**src/rtl/load_store_unit.sv**
```systemverilog
// Load/store initiator for a word-wide data memory: sizes, aligns and extends
// byte/half/word accesses and splits word-crossing accesses into two words.
module load_store_unit #(
  parameter int DATA_BITS = 16,
  parameter bit SYNC_READ = 1'b0
) (
  input  logic                 clock,
  input  logic                 reset,
  input  logic                 req_valid,
  output logic                 req_ready,
  input  logic                 req_write,
  input  logic [2:0]           req_funct3,
  input  logic [31:0]          req_addr,
  input  logic [31:0]          req_wdata,
  output logic                 resp_valid,
  output logic [31:0]          resp_rdata,
  output logic                 resp_error,
  output logic [DATA_BITS-3:0] mem_address,
  output logic [3:0]           mem_byteena,
  output logic [31:0]          mem_data,
  output logic                 mem_wren,
  input  logic [31:0]          mem_q
);

  localparam int AW = DATA_BITS - 2;

  typedef enum logic [2:0] {IDLE, ACC_A, WAIT_A, ACC_B, WAIT_B, DONE} state_t;

  state_t      state;
  logic        wr_r;
  logic [2:0]  f3_r;
  logic [1:0]  off_r;
  logic        split_r;
  logic [3:0]  mask_hi_r;
  logic [31:0] wd_hi_r;
  logic [AW-1:0] word_a_r;
  logic [31:0] qa_r;

  function automatic logic f3_ok(input logic wr, input logic [2:0] f3);
    if (wr) return (f3 <= 3'd2);
    else    return (f3[1:0] != 2'b11) && (f3 != 3'd6);
  endfunction

  function automatic logic [7:0] lane_mask(input logic [2:0] f3, input logic [1:0] off);
    logic [7:0] base;
    case (f3[1:0])
      2'd0:    base = 8'h01;
      2'd1:    base = 8'h03;
      default: base = 8'h0F;
    endcase
    return base << off;
  endfunction

  // Shift the two captured words down to the access offset, then extend.
  function automatic logic [31:0] load_value(input logic [2:0] f3, input logic [1:0] off,
                                             input logic [31:0] qb, input logic [31:0] qa);
    logic [31:0]        lo;
    logic signed [7:0]  sb;
    logic signed [15:0] sh;
    logic signed [31:0] ext;
    lo = 32'({qb, qa} >> {off, 3'b000});
    sb = lo[7:0];
    sh = lo[15:0];
    case (f3)
      3'd0:    ext = sb;
      3'd1:    ext = sh;
      3'd2:    ext = lo;
      3'd4:    ext = {24'b0, lo[7:0]};
      3'd5:    ext = {16'b0, lo[15:0]};
      default: ext = '0;
    endcase
    return ext;
  endfunction

  logic [7:0]    in_mask;
  logic [63:0]   in_wd64;
  logic [AW-1:0] word_b;
  logic          a_waits;
  logic          b_waits;

  assign in_mask = lane_mask(req_funct3, req_addr[1:0]);
  assign in_wd64 = {32'b0, req_wdata} << {req_addr[1:0], 3'b000};
  assign word_b  = word_a_r + AW'(1);
  assign a_waits = (state == ACC_A) && SYNC_READ && !wr_r;
  assign b_waits = (state == ACC_B) && SYNC_READ && !wr_r;

  generate
    if (DATA_BITS < 32) begin : g_unused
      logic unused_addr;
      assign unused_addr = ^req_addr[31:DATA_BITS];
    end
  endgenerate

  always_ff @(posedge clock or posedge reset) begin
    if (reset) begin
      state       <= IDLE;
      req_ready   <= 1'b1;
      resp_valid  <= 1'b0;
      resp_rdata  <= '0;
      resp_error  <= 1'b0;
      mem_wren    <= 1'b0;
      mem_byteena <= '0;
      mem_address <= '0;
      mem_data    <= '0;
      wr_r        <= 1'b0;
      f3_r        <= '0;
      off_r       <= '0;
      split_r     <= 1'b0;
      mask_hi_r   <= '0;
      wd_hi_r     <= '0;
      word_a_r    <= '0;
      qa_r        <= '0;
    end else begin
      resp_valid <= 1'b0;
      case (state)
        IDLE: begin
          if (req_valid) begin
            req_ready <= 1'b0;
            wr_r      <= req_write;
            f3_r      <= req_funct3;
            off_r     <= req_addr[1:0];
            split_r   <= |in_mask[7:4];
            mask_hi_r <= in_mask[7:4];
            wd_hi_r   <= in_wd64[63:32];
            word_a_r  <= req_addr[DATA_BITS-1:2];
            if (!f3_ok(req_write, req_funct3)) begin
              state      <= DONE;
              resp_valid <= 1'b1;
              resp_error <= 1'b1;
              resp_rdata <= '0;
            end else begin
              state       <= ACC_A;
              mem_address <= req_addr[DATA_BITS-1:2];
              mem_byteena <= in_mask[3:0];
              mem_data    <= in_wd64[31:0];
              mem_wren    <= req_write;
            end
          end
        end
        // First word: either wait for synchronous read data or capture it now.
        ACC_A, WAIT_A: begin
          if (a_waits) begin
            state    <= WAIT_A;
            mem_wren <= 1'b0;
          end else begin
            qa_r <= mem_q;
            if (split_r) begin
              state       <= ACC_B;
              mem_address <= word_b;
              mem_byteena <= mask_hi_r;
              mem_data    <= wd_hi_r;
              mem_wren    <= wr_r;
            end else begin
              state       <= DONE;
              mem_wren    <= 1'b0;
              mem_byteena <= '0;
              resp_valid  <= 1'b1;
              resp_error  <= 1'b0;
              resp_rdata  <= wr_r ? 32'b0 : load_value(f3_r, off_r, 32'b0, mem_q);
            end
          end
        end
        ACC_B, WAIT_B: begin
          if (b_waits) begin
            state    <= WAIT_B;
            mem_wren <= 1'b0;
          end else begin
            state       <= DONE;
            mem_wren    <= 1'b0;
            mem_byteena <= '0;
            resp_valid  <= 1'b1;
            resp_error  <= 1'b0;
            resp_rdata  <= wr_r ? 32'b0 : load_value(f3_r, off_r, mem_q, qa_r);
          end
        end
        DONE: begin
          state     <= IDLE;
          req_ready <= 1'b1;
        end
        default: state <= IDLE;
      endcase
    end
  end

endmodule

```
**config.mk**
```make
export PLATFORM = asap7
export DESIGN_NAME = load_store_unit
export DESIGN_NICKNAME = d
export VERILOG_FILES = /design/src/rtl/load_store_unit.sv
export SDC_FILE = /design/constraint.sdc
export NUM_CORES = 1
export LEC_CHECK = 0
export BUFFER_PORTS_ARGS = -buffer_cell BUFx2_ASAP7_75t_R
export CORE_MARGIN = 0.5
export CORE_UTILIZATION = 55
export CORNER = TC
export DETAILED_ROUTE_END_ITERATION = 8
export HOLD_SLACK_MARGIN = 12.0
export PLACE_DENSITY = 0.9
export SYNTH_ARGS = -nofsm -noshare
export SYNTH_HDL_FRONTEND = slang
export SYNTH_SLANG_ARGS = --single-unit
export TNS_END_PERCENT = 1
```
**constraint.sdc**
```tcl
# times in ps, capacitances in fF
create_clock -name clock -period 915 [get_ports clock]
set_input_delay 91.5 -clock clock [delete_from_list [all_inputs] [get_ports clock]]
set_output_delay 91.5 -clock clock [all_outputs]
set_load 2 [all_outputs]
```
==> qor.txt, run 1 <==
final wirelength: 3670 µm
Die X: 17.8 µm
Die Y: 17.8 µm
CP endpoint kind: flip-flop
CTS resizes: 0
Area growth syn-to-layout: 15.5%
status: complete, no violations
grt ovf: 0
GR peak layer: M2
M2 WL: 1200 µm
min-delay worst type: in2reg
clk root buf: BUFx4
maxcap violations: 0
clk sink count: 168
port bufs: 172
clock period minus final worst setup slack: 504 ps
hold slack final: 24.5 ps
gpl congestion: 0.603
CTS tree: done
final number of max-transition violations: 0
M4 WL post-DR: 633 µm
total track usage: 13.8%
fraction of layout cells with a size suffix above 1: 34.9%
biggest area consumer among synthesized cells: DFFASRHQNx1
Nets: 1,545
crit path max fanout: 33
first-pass GRT wire length: 5650 µm
Vias: 12,600
Pre-Repair DR Iteration Count: 4
RSZ-0062 raised after global routing: no
Initial Util: 55.5%
DRT iter0 DRCs: 429
Worst Tran Pin Value: 286 ps
GR Util M2: 36.1%
grt M4 use: 3.46%
Final Skew: 7.82 ps
Power Total: 1.53 mW
Yosys top cell area share: 41.0%
CP Class: reg2reg
die area: 317 µm²
Final Hold Violating Endpoints: 0
drt wl/cell: 2.32 µm
setup-violating endpoint count in the final report: 0
H-tree level count: 4
vias per inst: 7.99
Critical Path AT: 570 ps
Worst Hold Depth: 2
buffers inserted during post-CTS setup optimization: 0
Ports: 189
Fmax: 1.98 GHz
vias in the first global route: 10,800
CTS Buf Count: 17
Post-synth top cells: DFFASRHQNx1, INVx1, AO21x1
Worst Setup Start Kind: flip-flop
Critical Path RT: 981 ps
setup slack, reg-to-reg: 411 ps
largest net degree at the start of global routing: 103
Synth Instances: 1,167
Inserted Diodes: 0
Skew-Pair Late Insertion Delay: 89 ps
post-DP HPWL: 2500 µm
Synth Area per Inst: 0.133 µm²
Post-synth top flop: DFFASRHQNx1
Ys Warns: 1
Seq/Total Area, Yosys: 41.0%
Hold Buf Count CTS: 0
Total Neg Setup Slack: 0 ps
R2R depth: 8
Final ANT Viol Nets: 0
Synth async-reset ratio: 100%
P_leak: 121 nW
top-count cell post-synth: DFFASRHQNx1
post-synth cell types: 41
M3 Wirelength: 1700 µm
Clock Pin Slew Worst Setup and Hold Paths: 19 ps
mapped cell area: 155 µm²
Synth area leaders: DFFASRHQNx1, AO21x1, OA21x2
core box area: 280 µm²
Synth Register Bits: 168
power per cell area: 8520 nW/µm²
clock buffer depth: 2
DRC viols: 0
Worst VDD drop: 3.37 mV
# rows: 62
Worst slew margin: 10.6%
M3 usage in global routing: 25.3%
Tcrit/Tclk final: 55.1%
[placed cells by master, fill, tap and decap left out, types with 2 or more instances in the layout]
master / instances
BUFx2: 172
NAND2x1: 82
INVx2: 2
OAI21x1: 9
BUFx3: 10
BUFx10: 16
AOI221x1: 3
NOR2x1: 14
CKINVDCx6p67: 5
XOR2x2: 2
AOI211x1: 4
OR2x2: 18
OA21x2: 104
INVx4: 2
OR3x1: 21
TIEHIx1: 168
AO22x1: 11
INVx1: 153
AO221x1: 42
CKINVDCx8: 3
AND2x4: 2
AND3x1: 33
AO32x1: 15
AO21x1: 140
AOI21x1: 47
DFFASRHQNx1: 168
OA211x2: 57
AND2x2: 88
OA22x2: 8
XNOR2x2: 4
INVx5: 3
AOI22x1: 18
OR4x1: 12
AND4x1: 5
[worst paths after layout]
path | from | end
hold / removal | req_wdata[30] | wd_hi_r[22]
max in group asynchronous | reset | wd_hi_r[7]
hold reg to reg | resp_rdata[24] | resp_rdata[24]
min in group asynchronous | reset | mem_address[6]
setup reg to reg | state[2] | resp_rdata[23]
setup / recovery | state[2] | resp_rdata[23]
[registers in the layout (all words and copies together) (netlist names), 2 cells and up]
| register | count |
|---|---|
| word_a_r | 14 |
| f3_r | 3 |
| qa_r | 32 |
| resp_rdata | 32 |
| state | 3 |
| mem_byteena | 4 |
| mem_address | 14 |
| mask_hi_r | 2 |
| wd_hi_r | 24 |
| off_r | 2 |
| mem_data | 32 |
[power by group]
part,leakage [nW],switching (mW),internal [mW],total (mW)
clock,7.63,0.102,0.0926,0.194
combinational,83.7,0.473,0.405,0.878
sequential,29.6,0.0778,0.380,0.458
[cells by family (layout without fill, tap and decap cells)]
| logic type | count (synthesis) | in the layout | share of synthesized area, % |
|---|---|---|---|
| AO/OA/AOI/OAI | 462 | 462 | 33.0 |
| buffers and inverters | 249 | 370 | 9.04 |
| other | 1 | 168 | 0.0281 |
| AND/OR/NAND/NOR | 280 | 280 | 16.2 |
| flip-flops | 168 | 168 | 41.0 |
| XOR/XNOR | 7 | 7 | 0.732 |
[metrics by stage]
step	instances	util [%]	area [µm²]	setup WS [ps]
after floorplan	1334	-	163	185
after global placement	1547	61.6	173	437
after detailed placement	1547	61.6	173	431
after CTS	1579	64.0	179	428
after global routing	1579	64.0	179	406
final	1579	64.0	179	411
[critical path, cell delays in order (launching register included)]
cell and delay, ps:
DFFASRHQNx1 63, BUFx3 52, OR3x1 59, NAND2x2 59, NOR3x2 87, INVx2 61
AND3x1 40, OA21x2 25, AO221x1 19
[cell type report]
| class | instances | area [µm²] |
|---|---|---|
| clock buffer | 18 | 3.54 |
| clock inverter | 14 | 3.37 |
| fill | 1350 | 101 |
| inverter | 156 | 6.90 |
| multi-input combinational | 749 | 77.6 |
| sequential | 168 | 63.7 |
| tap | 124 | 3.62 |
| tie | 168 | 7.35 |
| timing repair buffer | 182 | 13.4 |
[per-layer routing]
metal / vias up / part of all wire (%)
M1: 4423 / -
M2: 6699 / 33
M3: 1331 / 46
M4: 155 / 17
M5: 2 / 3.7
M6: 2 / 0
M7: - / 0.027
Note: power is estimated with default switching activity, not from simulation.
==> run 2: changes to the inputs <==
clock period = 470 ps   (was 915 ps; I/O delays follow)
==> run 2 against run 1 <==
Effect of this change:
- sequential share of layout area is 1.7 points lower
- die area unchanged
- total power is 95% higher
- first-iteration DRC count is 11% higher
- sequential power increased by 95%
- global-route usage rose by 0.65 points
==> qor.txt, run 2 (same netlist as run 1, synthesis figures left out) <==
Critical Path AT: 481 ps (was 570 ps)
vias in the first global route: 11,700 (was 10,800)
flip-flop and latch area: 63.7 µm² (unchanged)
Critical Path RT: 536 ps (was 981 ps)
Final Hold Violating Endpoints: 0 (unchanged)
power per cell area: 15,800 nW/µm² (was 8520 nW/µm²)
M4 WL post-DR: 652 µm (was 633 µm)
area of the multi-input gates: 77.6 µm² (unchanged)
largest net degree at the start of global routing: 95 (was 103)
Clock Pin Slew Worst Setup and Hold Paths: 17 ps (was 19 ps)
Worst Setup SP: state[1] (was state[2])
CP Class: reg2reg (unchanged)
hold slack final: 12.9 ps (was 24.5 ps)
fin util: 67.2% (was 64.0%)
commonest non-fill, non-tap cell in the layout: BUFx2 (unchanged)
Worst Setup EP: resp_rdata[23] (unchanged)
Slowest-stage cell, CP: DFFASRHQNx1 (was NOR3x2)
DRT iter0 DRCs: 477 (was 429)
fraction of layout cells with a size suffix above 1: 40.3% (was 34.9%)
Total Neg Setup Slack: 0 ps (unchanged)
total track usage: 14.5% (was 13.8%)
Area growth syn-to-layout: 21.2% (was 15.5%)
cell family with the largest share of critical-path delay: simple AND/OR/NAND/NOR gates (unchanged)
M3 Wirelength: 1850 µm (was 1700 µm)
maxcap violations: 0 (unchanged)
port bufs: 172 (unchanged)
final wirelength: 3830 µm (was 3670 µm)
Die X: 17.8 µm (unchanged)
Levels on crit path: 8 (unchanged)
Worst Tran Pin Value: 265 ps (was 286 ps)
Ports: 189 (unchanged)
Nets: 1,677 (was 1,545)
Bufs and invs on worst path: 2 (unchanged)
# rows: 62 (unchanged)
P_leak: 130 nW (was 121 nW)
CP max stage delay: 84 ps (was 87 ps)
commonest cells after routing, fill and taps aside: BUFx2, DFFASRHQNx1, TIEHIx1 (unchanged)
core box area: 280 µm² (unchanged)
vias per inst: 7.84 (was 7.99)
Pre-Repair DR Iteration Count: 4 (unchanged)
post-DP HPWL: 2580 µm (was 2500 µm)
Worst VDD drop: 7.87 mV (was 3.37 mV)
final number of max-transition violations: 0 (unchanged)
CTS tree: done (unchanged)
worst path cell trace: INVx1 -> OR3x1 -> NAND2x2 -> NOR3x2 -> INVx2 -> AND3x1 -> OA21x2 -> AO221x1 (was BUFx3 -> OR3x1 -> NAND2x2 -> NOR3x2 -> INVx2 -> AND3x1 -> OA21x2 -> AO221x1)
Fmax: 2.41 GHz (was 1.98 GHz)
setup slack, reg-to-reg: 56 ps (was 411 ps)
CP endpoint kind: flip-flop (unchanged)
H-tree level count: 4 (unchanged)
min-delay worst type: in2async (was in2reg)
Worst R2R End: resp_rdata[23] (unchanged)
RR Startpoint: state[1] (was state[2])
Skew-Pair Late Insertion Delay: 88 ps (was 89 ps)
CTS Buf Count: 17 (unchanged)
Final Skew: 7.07 ps (was 7.82 ps)
gpl congestion: 0.604 (was 0.603)
M2 WL: 1190 µm (was 1200 µm)
DRC viols: 0 (unchanged)
die area: 317 µm² (unchanged)
Vias: 13,400 (was 12,600)
Inserted Diodes: 0 (unchanged)
clk sink count: 168 (unchanged)
drt wl/cell: 2.24 µm (was 2.32 µm)
status: complete, no violations (unchanged)
clock period minus final worst setup slack: 414 ps (was 504 ps)
Final ANT Viol Nets: 0 (unchanged)
crit path max fanout: 20 (was 33)
Initial Util: 55.5% (unchanged)
R2R depth: 8 (unchanged)
clk root buf: BUFx4 (unchanged)
first-pass GRT wire length: 5940 µm (was 5650 µm)
top flop regs: mem_data x32, qa_r x32, resp_rdata x32 (unchanged)
filler cell count in the final layout: 1,296 (was 1,350)
Tcrit/Tclk final: 88.2% (was 55.1%)
Worst Setup Start Kind: flip-flop (unchanged)
RSZ-0062 raised after global routing: no (unchanged)
Die Y: 17.8 µm (unchanged)
setup-violating endpoint count in the final report: 0 (unchanged)
clock buffer depth: 2 (unchanged)
grt ovf: 0 (unchanged)
Worst slew margin: 17.3% (was 10.6%)
-- run 2: stage by stage --
stage / setup WS [ps] / power, mW / area (µm²) / instances
global route: 41.5 / 3.07 / 188 / 1710
floorplan: 103 / 2.35 / 163 / 1334
global placement: 70.2 / 2.56 / 174 / 1557
detailed placement: 65.4 / 2.59 / 174 / 1557
CTS: 60.4 / 2.95 / 188 / 1710
finish: 55.6 / 2.98 / 188 / 1710
-- run 2: final cells by class --
| class | count | area share [%] |
|---|---|---|
| tie cells | 168 | 3.90 |
| multi-input cells | 749 | 41.2 |
| flip-flops and latches | 168 | 33.8 |
| clock buffers | 17 | 1.79 |
| well taps | 124 | 1.92 |
| inverters | 156 | 3.66 |
| repair buffers | 314 | 12.4 |
| clock inverters | 14 | 1.30 |
-- run 2: how the worst min path moves through the flow --
stage / to / slack (ps) / depth (start not counted)
after floorplan: f3_r[2] / 53 / 2
after global placement: resp_rdata[24] / 57 / 1
after detailed placement: resp_rdata[22] / 58 / 1
after CTS: mem_data[1] / 14 / 5
after global routing: wd_hi_r[21] / 12 / 4
final: resp_rdata[30] / 13 / 3
-- run 2: worst min-delay path, cell delays in order --
cell	delay [ps]
BUFx2	15
BUFx2	20
INVx4	57
-- run 2: layer usage --
metal / share of wire [%] / GRT usage, %
M7: 0 / 0
M6: 0.052 / 0
M5: 3.6 / 3.84
M4: 17 / 3.45
M3: 48 / 28.0
M2: 31 / 36.2
-- run 2: what timing repair did --
action                    in CTS  in global routing
resized for setup              0                  0
hold buffers                 122                  0
hold endpoints to repair     115                  0
setup buffers                  0                  0
-- run 2: where the power goes --
group | leakage (nW) | switching, mW | internal [mW]
clock | 6.75 | 0.181 | 0.167
sequential | 29.6 | 0.155 | 0.740
combinational | 93.4 | 0.931 | 0.808
total | 130 | 1.27 | 1.71
==> run 3: changes to the inputs <==
CORE_ASPECT_RATIO = 1.1   (was not set)
SETUP_SLACK_MARGIN = 5.0   (was not set)
==> run 3 against run 2 <==
Effect of this change:
- count of clock-buffer cells in the layout increased by 6
- cell count increased by 0.99%
- global-route usage increased by 0.19 points
- highest routed layer unchanged
- critical path depth decreased by 2
- register-to-register slack improved by 18 ps
- first-iteration DRC count decreased by 3.8%
==> qor.txt, run 3 (same netlist as run 1, synthesis figures left out) <==
status: complete, no violations (unchanged)
worst path cell trace: INVx2 -> OR3x1 -> OAI21x1 -> AO32x1 -> AOI221x1 -> AOI22x1 (was INVx1 -> OR3x1 -> NAND2x2 -> NOR3x2 -> INVx2 -> AND3x1 -> OA21x2 -> AO221x1)
R2R depth: 6 (was 8)
# rows: 65 (was 62)
post-DP HPWL: 2590 µm (was 2580 µm)
Vias: 13,200 (was 13,400)
Worst Setup Start Kind: flip-flop (unchanged)
Final ANT Viol Nets: 0 (unchanged)
CTS Buf Count: 17 (unchanged)
fraction of layout cells with a size suffix above 1: 40.7% (was 40.3%)
Skew-Pair Late Insertion Delay: 88 ps (about the same)
Tcrit/Tclk final: 84.4% (was 88.2%)
CP endpoint kind: flip-flop (unchanged)
power per cell area: 15,900 nW/µm² (was 15,800 nW/µm²)
setup slack, reg-to-reg: 74 ps (was 56 ps)
filler cell count in the final layout: 1,289 (was 1,296)
drt wl/cell: 2.22 µm (was 2.24 µm)
M3 usage in global routing: 29.4% (was 28.0%)
Area after DPL: 174 µm² (about the same)
DRT iter0 DRCs: 459 (was 477)
die area: 317 µm² (about the same)
GR peak layer: M2 (unchanged)
P_leak: 132 nW (was 130 nW)
GR Util M2: 35.2% (was 36.2%)
hold slack final: 12.9 ps (about the same)
commonest cells after routing, fill and taps aside: BUFx2, DFFASRHQNx1, TIEHIx1 (unchanged)
commonest non-fill, non-tap cell in the layout: BUFx2 (unchanged)
clk root buf: BUFx4 (unchanged)
Clock Pin Slew Worst Setup and Hold Paths: 17 ps (about the same)
Final Hold Violating Endpoints: 0 (unchanged)
largest net degree at the start of global routing: 90 (was 95)
Critical Path RT: 530 ps (was 536 ps)
Ports: 189 (unchanged)
top flop regs: mem_data x32, qa_r x32, resp_rdata x32 (unchanged)
vias in the first global route: 11,700 (about the same)
grt ovf: 0 (unchanged)
Worst Tran Pin Value: 312 ps (was 265 ps)
Worst slew margin: 2.54% (was 17.3%)
RSZ-0062 raised after global routing: no (unchanged)
Fmax: 2.52 GHz (was 2.41 GHz)
final wirelength: 3830 µm (about the same)
setup-violating endpoint count in the final report: 0 (unchanged)
Area growth syn-to-layout: 21.8% (was 21.2%)
clk sink count: 168 (unchanged)
clock period minus final worst setup slack: 396 ps (was 414 ps)
Critical Path AT: 456 ps (was 481 ps)
Pre-Repair DR Iteration Count: 6 (was 4)
grt M4 use: 3.50% (was 3.45%)
area of the multi-input gates: 77.6 µm² (unchanged)
cell area after layout: 189 µm² (was 188 µm²)
DRC viols: 0 (unchanged)
Final Skew: 6.98 ps (was 7.07 ps)
Inserted Diodes: 0 (unchanged)
Nets: 1,687 (was 1,677)
Worst VDD drop: 7.67 mV (was 7.87 mV)
core box area: 281 µm² (was 280 µm²)
maxcap violations: 0 (unchanged)
CTS tree: done (unchanged)
min-delay worst type: in2async (unchanged)
Setup WS pre-CTS: 88.4 ps (was 65.4 ps)
Die X: 17.0 µm (was 17.8 µm)
H-tree level count: 4 (unchanged)
Die Y: 18.6 µm (was 17.8 µm)
final number of max-transition violations: 0 (unchanged)
final worst setup slack: 73.5 ps (was 55.6 ps)
RR Startpoint: off_r[1] (was state[1])
CP Class: reg2reg (unchanged)
total track usage: 14.7% (was 14.5%)
Initial Util: 55.4% (was 55.5%)
gpl congestion: 0.607 (was 0.604)
port bufs: 172 (unchanged)
Slowest-stage cell, CP: DFFASRHQNx1 (unchanged)
Total Neg Setup Slack: 0 ps (unchanged)
Worst Setup SP: off_r[1] (was state[1])
crit path max fanout: 14 (was 20)
buffers inserted during post-CTS setup optimization: 0 (unchanged)
clock buffer depth: 2 (unchanged)
CP max stage delay: 107 ps (was 84 ps)
vias per inst: 7.62 (was 7.84)
flip-flop and latch area: 63.7 µm² (unchanged)
first-pass GRT wire length: 5920 µm (was 5940 µm)
run 3: cell types whose count changed in the layout (fill, tap and decap cells not counted):
cell	previous run	this run
BUFx10	16	20
BUFx2	294	302
BUFx3	17	18
BUFx6f	3	6
CKINVDCx5p33	4	1
INVx3	3	2
INVx4	3	2
INVx6	1	0
INVx8	0	1
run 3: area by class of cell:
type | instances | area share, %
Clock buffer | 23 | 2.29
Clock inverter | 9 | 0.716
Inverter | 156 | 3.64
Multi-Input combinational cell | 749 | 41.0
Sequential cell | 168 | 33.6
Tap cell | 130 | 2.00
Tie cell | 168 | 3.88
Timing Repair Buffer | 324 | 12.8
run 3: metal layers:
metal	wire, µm	vias to the layer above	share of wire (%)
M7	0	-	0
M6	4	0	0.10
M5	151	2	3.9
M4	612	211	16
M3	1900	1387	50
M2	1160	6861	30
M1	-	4706	-
run 3: final timing paths:
check | endpoint
min reg2reg | mem_address[4]
min in group clock | mem_data[5]
min | resp_rdata[3]
max | resp_rdata[20]
max in group asynchronous | req_ready
max reg2reg | resp_rdata[20]
run 3: worst max-delay path: cells and delay by family (launching register included):
kind	cells	cell delay (ps)
flip-flops	1	107
AO/OA/AOI/OAI	4	184
buffers and inverters	1	34
AND/OR/NAND/NOR	1	39
run 3: per-stage QoR:
step	utilization (%)	power (mW)	cells
floorplan	-	2.35	1334
finish	67.5	3.01	1727
detailed placement	62.1	2.60	1567
global placement	62.1	2.57	1567
global route	67.5	3.10	1727
CTS	67.3	2.99	1721
run 3: repair_timing:
| item | CTS | global route |
|---|---|---|
| hold buffers | 122 | 6 |
| gates resized for setup | 0 | 0 |
| endpoints found under the setup margin | 0 | 0 |
| hold endpoints to repair | 106 | 10 |
run 3: report_power, final:
| part | switching (mW) | internal (mW) | leakage (nW) | total (mW) |
|---|---|---|---|---|
| Clock | 0.172 | 0.200 | 7.56 | 0.372 |
| Sequential | 0.156 | 0.740 | 29.6 | 0.897 |
| Combinational | 0.931 | 0.815 | 94.8 | 1.75 |
